<file path="config.mk">
export PLATFORM = ihp-sg13g2
export DESIGN_NAME = adc_sample_fifo_flat
export DESIGN_NICKNAME = d
export VERILOG_FILES = /design/src/rtl/adc_sample_fifo_if.sv /design/src/rtl/adc_sample_fifo.sv /design/src/flat_wrapper.sv
export SDC_FILE = /design/constraint.sdc
export NUM_CORES = 1
export LEC_CHECK = 0
export BUFFER_PORTS_ARGS = -buffer_cell sg13g2_buf_2
export CAP_MARGIN = 40
export CORE_MARGIN = 35
export CORE_UTILIZATION = 45
export DETAILED_ROUTE_END_ITERATION = 12
export GPL_TIMING_DRIVEN = 1
export PLACE_DENSITY_LB_ADDON = 0.25
export SLEW_MARGIN = 20
export SYNTH_ARGS = -nofsm -noshare
export SYNTH_HDL_FRONTEND = slang
export SYNTH_SLANG_ARGS = --single-unit
export TNS_END_PERCENT = 10
</file>
<file path="constraint.sdc">
create_clock -name clk -period 7.8 [get_ports clk]
set_input_delay 0.78 -clock clk [delete_from_list [all_inputs] [get_ports clk]]
set_output_delay 0.78 -clock clk [all_outputs]
set_load 0.01 [all_outputs]
</file>
<file path="src/rtl/adc_sample_fifo_if.sv">
// rtl/adc_sample_fifo_if.sv - stream and status bundle for the ADC sample FIFO
//
// Purpose: groups the sample input, the ready/valid output stream and the
//          overflow/status signals of adc_sample_fifo.
// Signals:
//   in_data/in_valid      ADC sample strobe (no backpressure)
//   out_data/out_valid/out_ready  head-of-queue ready/valid stream
//   level, almost_full    occupancy status
//   overflow, drop_count  sticky drop flag and saturating drop counter
//   clear_overflow        synchronous clear of overflow and drop_count
// Modports: slave = the FIFO, master = the producer/consumer side.
interface adc_sample_fifo_if #(
  parameter int DATA_WIDTH = 16,
  parameter int DEPTH      = 16
);
  localparam int LW = $clog2(DEPTH) + 1;

  logic [DATA_WIDTH-1:0] in_data;
  logic                  in_valid;
  logic [DATA_WIDTH-1:0] out_data;
  logic                  out_valid;
  logic                  out_ready;
  logic [LW-1:0]         level;
  logic                  almost_full;
  logic                  overflow;
  logic [15:0]           drop_count;
  logic                  clear_overflow;

  modport slave (
    input  in_data, in_valid, out_ready, clear_overflow,
    output out_data, out_valid, level, almost_full, overflow, drop_count
  );

  modport master (
    output in_data, in_valid, out_ready, clear_overflow,
    input  out_data, out_valid, level, almost_full, overflow, drop_count
  );
endinterface

</file>
<file path="src/rtl/adc_sample_fifo.sv">
// rtl/adc_sample_fifo.sv - register FIFO buffering ADC decimator samples
//
// Purpose: stores single-cycle ADC sample strobes in a DEPTH-entry register
//          array and presents them on a ready/valid stream. Samples arriving
//          while full (with no pop on the same edge) are dropped, which sets
//          a sticky overflow flag and bumps a saturating 16-bit drop counter.
// Ports:
//   clk  sole clock
//   rst  asynchronous, active-high reset
//   bus  adc_sample_fifo_if.slave (sample input, output stream, status)
module adc_sample_fifo #(
  parameter int DATA_WIDTH        = 16,
  parameter int DEPTH             = 16,
  parameter int ALMOST_FULL_LEVEL = 12
) (
  input  logic                    clk,
  input  logic                    rst,
  adc_sample_fifo_if.slave        bus
);
  localparam int AW = $clog2(DEPTH);
  localparam int LW = AW + 1;
  localparam logic [LW-1:0] FULL_LEVEL = LW'(DEPTH);
  localparam logic [LW-1:0] AF_LEVEL   = LW'(ALMOST_FULL_LEVEL);

  logic [DATA_WIDTH-1:0] mem [DEPTH];
  logic [AW-1:0]         wr_ptr;
  logic [AW-1:0]         rd_ptr;
  logic [LW-1:0]         level_q;
  logic                  overflow_q;
  logic [15:0]           drop_q;

  logic full;
  logic pop;
  logic push;
  logic drop;

  always_comb begin
    full = (level_q == FULL_LEVEL);
    pop  = (level_q != '0) && bus.out_ready;
    // A pop on the same edge frees the slot, so a full FIFO still accepts.
    push = bus.in_valid && (!full || pop);
    drop = bus.in_valid && full && !pop;
  end

  always_ff @(posedge clk or posedge rst) begin
    if (rst) begin
      for (int i = 0; i < DEPTH; i++) begin
        mem[i] <= '0;
      end
      wr_ptr  <= '0;
      rd_ptr  <= '0;
      level_q <= '0;
    end else begin
      if (push) begin
        mem[wr_ptr] <= bus.in_data;
        wr_ptr      <= wr_ptr + 1'b1;
      end
      if (pop) begin
        rd_ptr <= rd_ptr + 1'b1;
      end
      if (push && !pop) begin
        level_q <= level_q + 1'b1;
      end else if (pop && !push) begin
        level_q <= level_q - 1'b1;
      end
    end
  end

  // A drop coinciding with a clear wins: the counter restarts at one.
  always_ff @(posedge clk or posedge rst) begin
    if (rst) begin
      overflow_q <= 1'b0;
      drop_q     <= '0;
    end else if (drop) begin
      overflow_q <= 1'b1;
      if (bus.clear_overflow) begin
        drop_q <= 16'd1;
      end else if (drop_q != 16'hFFFF) begin
        drop_q <= drop_q + 16'd1;
      end
    end else if (bus.clear_overflow) begin
      overflow_q <= 1'b0;
      drop_q     <= '0;
    end
  end

  // All status outputs come from registers only.
  assign bus.out_data    = mem[rd_ptr];
  assign bus.out_valid   = (level_q != '0);
  assign bus.level       = level_q;
  assign bus.almost_full = (level_q >= AF_LEVEL);
  assign bus.overflow    = overflow_q;
  assign bus.drop_count  = drop_q;
endmodule

</file>
<file path="src/flat_wrapper.sv">
// flat-port wrapper written by rule: the top's interface ports become plain ports
module adc_sample_fifo_flat 
#(
  parameter int DATA_WIDTH        = 16,
  parameter int DEPTH             = 16,
  parameter int ALMOST_FULL_LEVEL = 12
)
  (clk, rst, bus_in_data, bus_in_valid, bus_out_ready, bus_clear_overflow, bus_out_data, bus_out_valid, bus_level, bus_almost_full, bus_overflow, bus_drop_count);
  adc_sample_fifo_if #(.DATA_WIDTH(DATA_WIDTH), .DEPTH(DEPTH)) bus_i ();
  input  logic clk;
  input  logic rst;
  input wire logic [$bits(bus_i.in_data)-1:0] bus_in_data;
  input wire logic [$bits(bus_i.in_valid)-1:0] bus_in_valid;
  input wire logic [$bits(bus_i.out_ready)-1:0] bus_out_ready;
  input wire logic [$bits(bus_i.clear_overflow)-1:0] bus_clear_overflow;
  output wire logic [$bits(bus_i.out_data)-1:0] bus_out_data;
  output wire logic [$bits(bus_i.out_valid)-1:0] bus_out_valid;
  output wire logic [$bits(bus_i.level)-1:0] bus_level;
  output wire logic [$bits(bus_i.almost_full)-1:0] bus_almost_full;
  output wire logic [$bits(bus_i.overflow)-1:0] bus_overflow;
  output wire logic [$bits(bus_i.drop_count)-1:0] bus_drop_count;
  assign bus_i.in_data = bus_in_data;
  assign bus_i.in_valid = bus_in_valid;
  assign bus_i.out_ready = bus_out_ready;
  assign bus_i.clear_overflow = bus_clear_overflow;
  assign bus_out_data = bus_i.out_data;
  assign bus_out_valid = bus_i.out_valid;
  assign bus_level = bus_i.level;
  assign bus_almost_full = bus_i.almost_full;
  assign bus_overflow = bus_i.overflow;
  assign bus_drop_count = bus_i.drop_count;
  adc_sample_fifo #(.DATA_WIDTH(DATA_WIDTH), .DEPTH(DEPTH), .ALMOST_FULL_LEVEL(ALMOST_FULL_LEVEL)) u_core (.clk(clk), .rst(rst), .bus(bus_i));
endmodule
</file>
==> results of run 1 <==
final cells by class:
class	count	area, µm²
fill	2816	27000
sequential	286	14000
multi-input combinational	547	9340
clock buffer	49	2030
timing repair buffer	211	1640
inverter	10	54.4
clock inverter	1	7.26
report_power, final:
group / total, W / switching (W) / internal [W]
Clock: 0.00126 / 0.000426 / 0.000827
Combinational: 0.00149 / 0.000576 / 0.000916
Sequential: 0.00314 / 0.000242 / 0.00290
Total: 0.00589 / 0.00125 / 0.00465
how the worst max path moves through the flow:
stage / from / end / slack, ps / cells past startpoint
final: u_core.rd_ptr[0] / bus_out_data[0] / 4390 / 8
after global routing: u_core.rd_ptr[0] / bus_out_data[0] / 4200 / 8
after CTS: u_core.rd_ptr[0] / bus_out_data[0] / 4320 / 8
after detailed placement: u_core.rd_ptr[0] / bus_out_data[0] / 4660 / 8
after global placement: u_core.rd_ptr[0] / bus_out_data[0] / 4700 / 8
after floorplan: rst / u_core.bus.drop_count[0] / 1990 / 1
placed cells by master (no fill, tap or decap), types with 3 or more instances in the layout:
| master | netlist | routed |
|---|---|---|
| a21oi_1 | 24 | 24 |
| a221oi_1 | 3 | 3 |
| a22oi_1 | 23 | 23 |
| and2_1 | 5 | 5 |
| and3_1 | 8 | 8 |
| buf_1 | 60 | 151 |
| buf_16 | 6 | 40 |
| buf_2 | 11 | 60 |
| buf_8 | 17 | 9 |
| dfrbpq_1 | 286 | 286 |
| inv_1 | 10 | 10 |
| mux2_1 | 259 | 259 |
| mux2_2 | 7 | 7 |
| mux4_1 | 62 | 62 |
| nand2_1 | 27 | 27 |
| nand2b_1 | 7 | 7 |
| nand3_1 | 10 | 10 |
| nand4_1 | 4 | 4 |
| nor2_1 | 26 | 26 |
| nor2b_1 | 20 | 20 |
| nor3_1 | 15 | 15 |
| nor4_1 | 6 | 6 |
| o21ai_1 | 15 | 15 |
| xnor2_1 | 7 | 7 |
| xor2_1 | 3 | 3 |
metrics by stage:
stage                     total power [W]  worst slack (ps)  std cells
after floorplan                   0.00434              1990        951
after global placement            0.00466              4700       1054
after detailed placement          0.00467              4660       1054
after CTS                         0.00593              4320       1104
after global routing              0.00613              4200       1104
final                             0.00589              4390       1104
critical path: cells and delay by family, from the launching register on:
family | cells | cell delay, ps
DFF | 1 | 300
muxes | 1 | 310
AOI/OAI and AO/OA | 1 | 110
buffers and inverters | 5 | 1500
and+or+nand+nor | 1 | 120
logic make-up (layout without fill, tap and decap cells):
group / after synthesis / count (layout) / synth area share (%)
mux: 328 / 328 / 29.0
flops: 286 / 286 / 56.5
simple gates: 140 / 140 / 5.19
buf+inv: 118 / 271 / 5.91
compound gates: 69 / 69 / 2.83
xor+xnor: 10 / 10 / 0.585
registers in the layout, indices dropped and copies added, names as in the netlist:
name,cells
u_core.rd_ptr,4
u_core.bus.overflow,1
u_core.wr_ptr,4
u_core.mem,256
u_core.bus.level,5
u_core.bus.drop_count,16
per-layer routing:
metal,vias to the layer above,wire (µm),track usage (%)
Metal5,-,0,0
Metal2,3674,21400,13.3
Metal4,0,368,0
Metal3,50,21900,11.2
Metal1,4057,-,-
==> impl_metrics.json, run 1 <==
{
  "io_buffers": 60,
  "crit_type": "reg -> out",
  "drive_gt1_share_pct": 11.2,
  "area_growth_pct": 9.12,
  "die_w_um": 305,
  "yosysMostFrequentCell": "dfrbpq_1",
  "n_tap_cell": 0,
  "synth.cell_area_mm2": 0.0248,
  "drc": 0,
  "grtUsageTotal_pct": 6.07,
  "hold_class": "reg -> reg",
  "yosys-top-cells-count": "dfrbpq_1 (286), mux2_1 (259), mux4_1 (62), buf_1 (60), nand2_1 (27)",
  "clkLatencyLatePin_ps": 310,
  "setup-violations-final": 0,
  "fanout_violations": 0,
  "slew_violations": 0,
  "max_slew_margin_pct": 77.8,
  "regToRegSetupSlack_ps": 5890,
  "clk_pin_slew_ps": 20,
  "wl_um": 43700,
  "grt_remaining_overflow": 0,
  "ys_warn_count": 1,
  "place.gp.congestion": 0.499,
  "antenna_cells": 0,
  "synthCells": 951,
  "vias": 7781,
  "h-tree-depth": 3,
  "grt_max_degree": 9,
  "stdcell_area_mm2": 0.0271,
  "rsz0062_at_grt": "false",
  "worstReg2RegStart": "u_core.bus.level[2]",
  "slowest_stage": "buf_1",
  "dieHeight_um": 305,
  "cts_resized": 0,
  "cts_setup_buffers": 0,
  "hold_start": "u_core.wr_ptr[0]",
  "hold_buffers": 0,
  "max_stage_delay_ps": 390,
  "dp_hpwl_um": 31800,
  "fin_hold_ws_ps": 290,
  "num_rows": 61,
  "drt_pass1_iterations": 4,
  "syn-num-nets": 972,
  "ir_drop_v": 0.00311,
  "grt_pass1_wl_um": 65800,
  "crit_chain": "buf_1 -> buf_1 -> buf_1 -> buf_1 -> mux4_1 -> a22oi_1 -> nand2_1 -> buf_2",
  "worstHoldPathCells": 1,
  "synth_cell_type_count": 37,
  "worstHoldEndpoint": "u_core.wr_ptr[0]",
  "synth-seq-cells": 286,
  "cpMostUsedCell": "buf_1",
  "clockRootBuffer": "buf_8",
  "cts.sinks": 286,
  "synthTopCellsByArea": "dfrbpq_1 (56%), mux2_1 (19%), mux4_1 (9.5%)",
  "num_io_pins": 61,
  "syn_avg_cell_area_um2": 26.1,
  "grt_pass1_vias": 8826,
  "maxCapViolCount": 0,
  "r2r_cells": 6,
  "power_leakage_nw": 1900,
  "min_period_over_period_pct": 43.7,
  "placed_area_mm2": 0.0250,
  "core_area_mm2": 0.0541,
  "clock.fmax_mhz": 293,
  "cts_tree": "done",
  "grt_antenna_before_repair": 0,
  "ys.flop_type": "dfrbpq_1",
  "die_area_mm2": 0.0929,
  "drtAntennaViolNets": 0,
  "fin_nets": 1122,
  "worstPathRequired_ps": 7020,
  "drt_iter0_markers": 292,
  "initial_utilization_pct": 45.8,
  "worst_pin_slew_ps": 556,
  "cts_buffer_depth": 3,
  "cp-end-kind": "output port",
  "finalSetupTns_ps": 0,
  "critPathLaunchType": "flop",
  "via_per_inst": 7.05,
  "wl_per_cell_um": 39.6,
  "cts_buffers": 45,
  "status": "finished, final reports clean",
  "powerDensity_mw_per_mm2": 218,
  "yosysTopAreaCell": "dfrbpq_1",
  "path_max_fanout": 8,
  "fin_util_pct": 50.0,
  "yosysTopAreaCellShare_pct": 56.5,
  "fin_skew_ps": 7.05,
  "r2r_end": "u_core.mem[49]",
  "yosysSeqAreaShare_pct": 56.5,
  "worstPathArrival_ps": 2630,
  "period_needed_ps": 3410,
  "hold_violations": 0
}
No activity file was read; power rests on OpenSTA's default activity.
==> run 2, diff against run 1 <==
==> constraint.sdc (replaced) <==
create_clock -name clk -period 3.3 [get_ports clk]
set_input_delay 0.33 -clock clk [delete_from_list [all_inputs] [get_ports clk]]
set_output_delay 0.33 -clock clk [all_outputs]
set_load 0.01 [all_outputs]
==> run 2 against run 1 <==
Critical path depth is 2 lower. Sequential power grew 140%. Critical path type unchanged. Combinational power increased by 140%. Largest power group unchanged. Utilization is essentially flat.
==> impl_metrics.json, run 2 (synthesis results as in run 1) <==
{
  "clock.fmax_mhz": 442,
  "cts.sinks": 286,
  "hold_class": "in -> reg",
  "worst_slack_ps": 1040,
  "clkLatencyLatePin_ps": 300,
  "hold_violations": 0,
  "critPathLaunchType": "flop",
  "fin_cells": 1105,
  "crit_type": "reg -> out",
  "finalSetupTns_ps": 0,
  "hold_buffers": 0,
  "min_period_over_period_pct": 68.5,
  "drc": 0,
  "io_buffers": 60,
  "die_area_mm2": 0.0929,
  "rsz0062_at_grt": "false",
  "place_inst": 1055,
  "worst_pin_slew_ps": 433,
  "drt_pass1_iterations": 4,
  "worstPathArrival_ps": 1930,
  "pre_cts_ws_ps": 1340,
  "grt_pass1_vias": 8958,
  "setup-violations-final": 0,
  "grt_pass1_wl_um": 67000,
  "die_w_um": 305,
  "finalPower_w": 0.0140,
  "regMostFlops": "u_core.mem",
  "power_leakage_nw": 1900,
  "drtAntennaViolNets": 0,
  "core_area_mm2": 0.0541,
  "wl_per_cell_um": 40.0,
  "largest_reg_flops": 256,
  "cts_buffers": 45,
  "n_tap_cell": 0,
  "cts_buffer_depth": 3,
  "clk_pin_slew_ps": 30,
  "final_common_cell": "dfrbpq_1",
  "via_per_inst": 7.14,
  "maxCapViolCount": 0,
  "area_growth_pct": 9.19,
  "ir_drop_v": 0.00473,
  "max_slew_margin_pct": 82.7,
  "vias": 7888,
  "num_io_pins": 61,
  "fin_hold_ws_ps": 206,
  "powerDensity_mw_per_mm2": 515,
  "slew_violations": 0,
  "fanout_violations": 0,
  "dieHeight_um": 305,
  "layout_common_cells": "dfrbpq_1 (286), mux2_1 (259), buf_1 (147)",
  "place.gp.congestion": 0.495,
  "antenna_cells": 0,
  "grtUsageTotal_pct": 6.14,
  "h-tree-depth": 3,
  "period_needed_ps": 2260,
  "fin_nets": 1123,
  "worstHoldPathCells": 2,
  "wl_um": 44200,
  "worstPathRequired_ps": 2970,
  "initial_utilization_pct": 45.8,
  "dp_hpwl_um": 31900,
  "clockRootBuffer": "buf_8",
  "grt_max_degree": 9,
  "drt_iter0_markers": 341,
  "num_rows": 61,
  "r2r_cells": 6,
  "cts_resized": 0,
  "drive_gt1_share_pct": 11.8,
  "cp-end-kind": "output port",
  "cts_setup_buffers": 0,
  "cts_tree": "done",
  "path_max_fanout": 8,
  "grt_remaining_overflow": 0,
  "fin_skew_ps": 8.94,
  "grt_antenna_before_repair": 0,
  "status": "finished, final reports clean"
}
run 2: cell count changes in the layout (fill, tap and decap cells not counted):
cell,previous run,this run
buf_2,60,65
buf_1,151,147
inv_1,10,9
inv_2,1,2
run 2: final cells by class:
class / instances / area (µm²)
multi-input combinational: 547 / 9340
fill: 2821 / 27000
timing repair buffer: 212 / 1660
inverter: 10 / 56.2
clock buffer: 49 / 2030
clock inverter: 1 / 7.26
sequential: 286 / 14000
run 2: layer usage:
| layer | wire [µm] | up-vias | track usage, % | share of wire (%) |
|---|---|---|---|---|
| Metal1 | - | 4046 | - | - |
| Metal2 | 22200 | 3800 | 13.9 | 50 |
| Metal3 | 21500 | 42 | 10.9 | 49 |
| Metal4 | 428 | 0 | 0 | 0.97 |
| Metal5 | 0 | - | 0 | 0 |
run 2: stage by stage:
stage	util [%]	cell area, µm²
floorplan	-	24800
global placement	46.3	25100
detailed placement	46.3	25100
CTS	50.1	27100
global route	50.1	27100
finish	50.1	27100
run 2: final timing paths:
path	startpoint	to	slack, ps
max	u_core.rd_ptr[0]	bus_out_data[0]	1040
min	bus_clear_overflow	u_core.bus.drop_count[4]	210
max reg2reg	u_core.bus.level[2]	u_core.mem[1]	1430
min reg2reg	u_core.wr_ptr[0]	u_core.wr_ptr[0]	290
max in group asynchronous	rst	u_core.mem[6]	2000
min in group asynchronous	rst	u_core.bus.drop_count[13]	300
run 2: where the power goes:
part | switching [W] | internal [W]
logic | 0.00138 | 0.00217
registers | 0.000572 | 0.00686
clock network | 0.00101 | 0.00196
run 2: critical path, cell delays in order, from the launching register on:
cell      delay [ps]
dfrbpq_1         340
buf_2            280
buf_1            370
mux4_1           320
a22oi_1          130
nand2_1           80
buf_2            100
==> run 3, diff against run 2 <==
--- a/config.mk
+++ b/config.mk
@@ -5,6 +5,7 @@
 export SDC_FILE = /design/constraint.sdc
 export NUM_CORES = 1
 export LEC_CHECK = 0
+export ABC_AREA = 1
 export BUFFER_PORTS_ARGS = -buffer_cell sg13g2_buf_2
 export CAP_MARGIN = 40
 export CORE_MARGIN = 35
==> constraint.sdc (replaced) <==
create_clock -name clk -period 1.95 [get_ports clk]
set_input_delay 0.195 -clock clk [delete_from_list [all_inputs] [get_ports clk]]
set_output_delay 0.195 -clock clk [all_outputs]
set_load 0.01 [all_outputs]
==> run 3 against run 2 <==
Utilization up 3.1 points. Clock skew down 1.2 ps. Cell count up 56%. Setup slack worse by 900 ps. Clock-buffer cell count unchanged. Die area down 2.0%. Wire length up 17%. First-iteration DRC count up 44%. Flip-flop and latch count unchanged. Cell area up 2.9%. Hold slack worse by 110 ps.
==> impl_metrics.json, run 3 <==
{
  "worst_slack_ps": 141,
  "hold_class": "in -> reg",
  "num_io_pins": 61,
  "via_per_inst": 6.48,
  "rsz0062_at_grt": "false",
  "place.gp.congestion": 0.499,
  "wl_um": 51800,
  "yosysTopAreaCellShare_pct": 58.0,
  "cts_buffers": 45,
  "clockPowerShare_pct": 21.6,
  "vias": 11145,
  "clk_pin_slew_ps": 30,
  "slew_violations": 0,
  "hold_buffers": 0,
  "worstPathArrival_ps": 1610,
  "grt_antenna_before_repair": 0,
  "h-tree-depth": 3,
  "synth_comb_area_leader": "simple AND/OR/NAND/NOR gates",
  "final_common_cell": "nand2_1",
  "status": "finished, final reports clean",
  "setup-violations-final": 0,
  "n_tap_cell": 0,
  "place_inst": 1671,
  "wl_metal2_um": 26100,
  "metal4_length_um": 1400,
  "layout_common_cells": "nand2_1 (330), o21ai_1 (294), dfrbpq_1 (285)",
  "cts_tree": "done",
  "hold_violations": 0,
  "cts_setup_buffers": 0,
  "comb_power_share_pct": 25.6,
  "synth-seq-cells": 286,
  "synth_cell_type_count": 22,
  "fin_skew_ps": 7.75,
  "yosysMostFrequentCell": "nand2_1",
  "period_needed_ps": 1810,
  "synthMuxAreaShare_pct": 0.451,
  "grt_max_degree": 9,
  "largest_reg_flops": 256,
  "clock.fmax_mhz": 553,
  "antenna_cells": 0,
  "fin_nets": 1739,
  "yosys-top-cells-count": "nand2_1 (330), o21ai_1 (294), dfrbpq_1 (286), buf_1 (106), nand2b_1 (89)",
  "die_w_um": 302,
  "die_area_mm2": 0.0910,
  "intPower_w": 0.0172,
  "yosysTopAreaCell": "dfrbpq_1",
  "grt_remaining_overflow": 0,
  "yosysSeqAreaShare_pct": 58.0,
  "io_buffers": 60,
  "pre_cts_ws_ps": 243,
  "wl_per_cell_um": 30.1,
  "wl_metal3_um": 24200,
  "powerDensity_mw_per_mm2": 841,
  "synthCells": 1485,
  "drt_pass1_iterations": 4,
  "yosys.area_share.simple_pct": 19.6,
  "cp-end-kind": "output port",
  "drc": 0,
  "worstPathRequired_ps": 1750,
  "dp_hpwl_um": 38800,
  "min_period_over_period_pct": 92.8,
  "cts_buffer_depth": 3,
  "synth.cell_area_mm2": 0.0242,
  "dieHeight_um": 302,
  "switching_share_pct": 26.6,
  "ir_drop_v": 0.0116,
  "max_slew_margin_pct": 84.6,
  "power_leakage_nw": 1710,
  "drt_iter0_markers": 491,
  "area_growth_pct": 15.4,
  "regMostFlops": "u_core.mem",
  "p_seq_share_pct": 52.9,
  "num_rows": 60,
  "grtUsageTotal_pct": 7.39,
  "clkLatencyLatePin_ps": 310,
  "p_switching_w": 0.00625,
  "cts.sinks": 286,
  "synthXorXnorAreaFrac_pct": 0.781,
  "drtAntennaViolNets": 0,
  "ys_warn_count": 1,
  "ys.flop_type": "dfrbpq_1",
  "grt_pass1_wl_um": 79600,
  "core_area_mm2": 0.0525,
  "critPathLaunchType": "flop",
  "synthTopCellsByArea": "dfrbpq_1 (58%), o21ai_1 (11%), nand2_1 (9.9%)",
  "path_max_fanout": 8,
  "syn_avg_cell_area_um2": 16.3,
  "worst_pin_slew_ps": 386,
  "fin_cells": 1721,
  "grt_pass1_vias": 11424,
  "crit_type": "reg -> out",
  "syn-num-nets": 1506,
  "drive_gt1_share_pct": 11.5,
  "initial_utilization_pct": 46.0,
  "maxCapViolCount": 0,
  "clockRootBuffer": "buf_8",
  "fanout_violations": 0,
  "synth-compound-area-share_pct": 16.2
}
run 3: changes by cell type after synthesis, moves of 32 or more:
cell,before,now
nand2_1,27,330
o21ai_1,15,294
mux2_1,259,6
nand2b_1,7,89
nand3_1,10,82
mux4_1,62,0
inv_1,10,68
buf_1,60,106
a21oi_1,24,56
run 3: repair_timing:
action | 4_1_cts | 5_1_grt
resized for setup | 6 | 12
endpoints found under the hold margin | 0 | 0
endpoints found under the setup margin | 6 | 16
run 3: worst max-delay path, cell delays in order, from the launching register on:
cell and delay [ps]:
dfrbpq_2 240, nand2_1 100, inv_2 90, buf_4 150, buf_2 130, buf_2 120
a22oi_1 60, a21o_1 120, a22oi_1 150, buf_2 140
run 3: area by class of cell:
| cell class | instances | area [µm²] |
|---|---|---|
| Multi-Input combinational cell | 1019 | 8950 |
| Fill cell | 2913 | 24600 |
| Clock buffer | 49 | 2030 |
| Sequential cell | 286 | 14000 |
| Timing Repair Buffer | 297 | 2490 |
| Clock inverter | 1 | 7.26 |
| Inverter | 69 | 386 |
run 3: stage by stage:
step | hold WS (ps) | setup TNS (ps) | total power [W] | cell area, µm² | util (%)
finish | 91.3 | 0 | 0.0234 | 27900 | 53.1
detailed placement | 279 | 0 | 0.0184 | 25800 | 49.2
floorplan | 266 | 0 | 0.0160 | 24200 | -
global route | 63.0 | 0 | 0.0246 | 27900 | 53.1
CTS | 66.9 | -28.5 | 0.0234 | 27800 | 53.1
global placement | 275 | 0 | 0.0182 | 25800 | 49.2
run 3: path summary, 6_finish.rpt:
kind,start,endpoint,depth (start not counted),slack [ps]
setup / recovery,u_core.rd_ptr[0],bus_out_data[13],9,140
min in group asynchronous,rst,u_core.mem[3],3,250
hold reg to reg,u_core.mem[108],u_core.mem[108],2,290
max in group asynchronous,rst,u_core.mem[32],5,1090
setup reg to reg,u_core.bus.level[0],u_core.mem[117],9,230
hold / removal,bus_in_data[8],u_core.mem[232],3,90
run 3: power by group through the flow:
stage | Sequential, W | Clock [W] | Combinational, W
after CTS | 0.0124 | 0.00507 | 0.00596
after global routing | 0.0126 | 0.00526 | 0.00672
after floorplan | 0.0121 | 0 | 0.00387
after detailed placement | 0.0124 | 0 | 0.00592
final | 0.0124 | 0.00506 | 0.00599
after global placement | 0.0124 | 0 | 0.00580
run 3: logic make-up after synthesis:
family	Yosys count
flops	286
buf+inv	180
mux	6
compound gates	410
simple gates	590
xor+xnor	13
run 3: layer usage:
metal	vias to the layer above	track usage [%]	part of all wire, %
Metal4	4	0	2.7
Metal3	223	12.6	47
Metal5	-	0	0.10
Metal2	5247	17.4	50
Metal1	5671	-	-
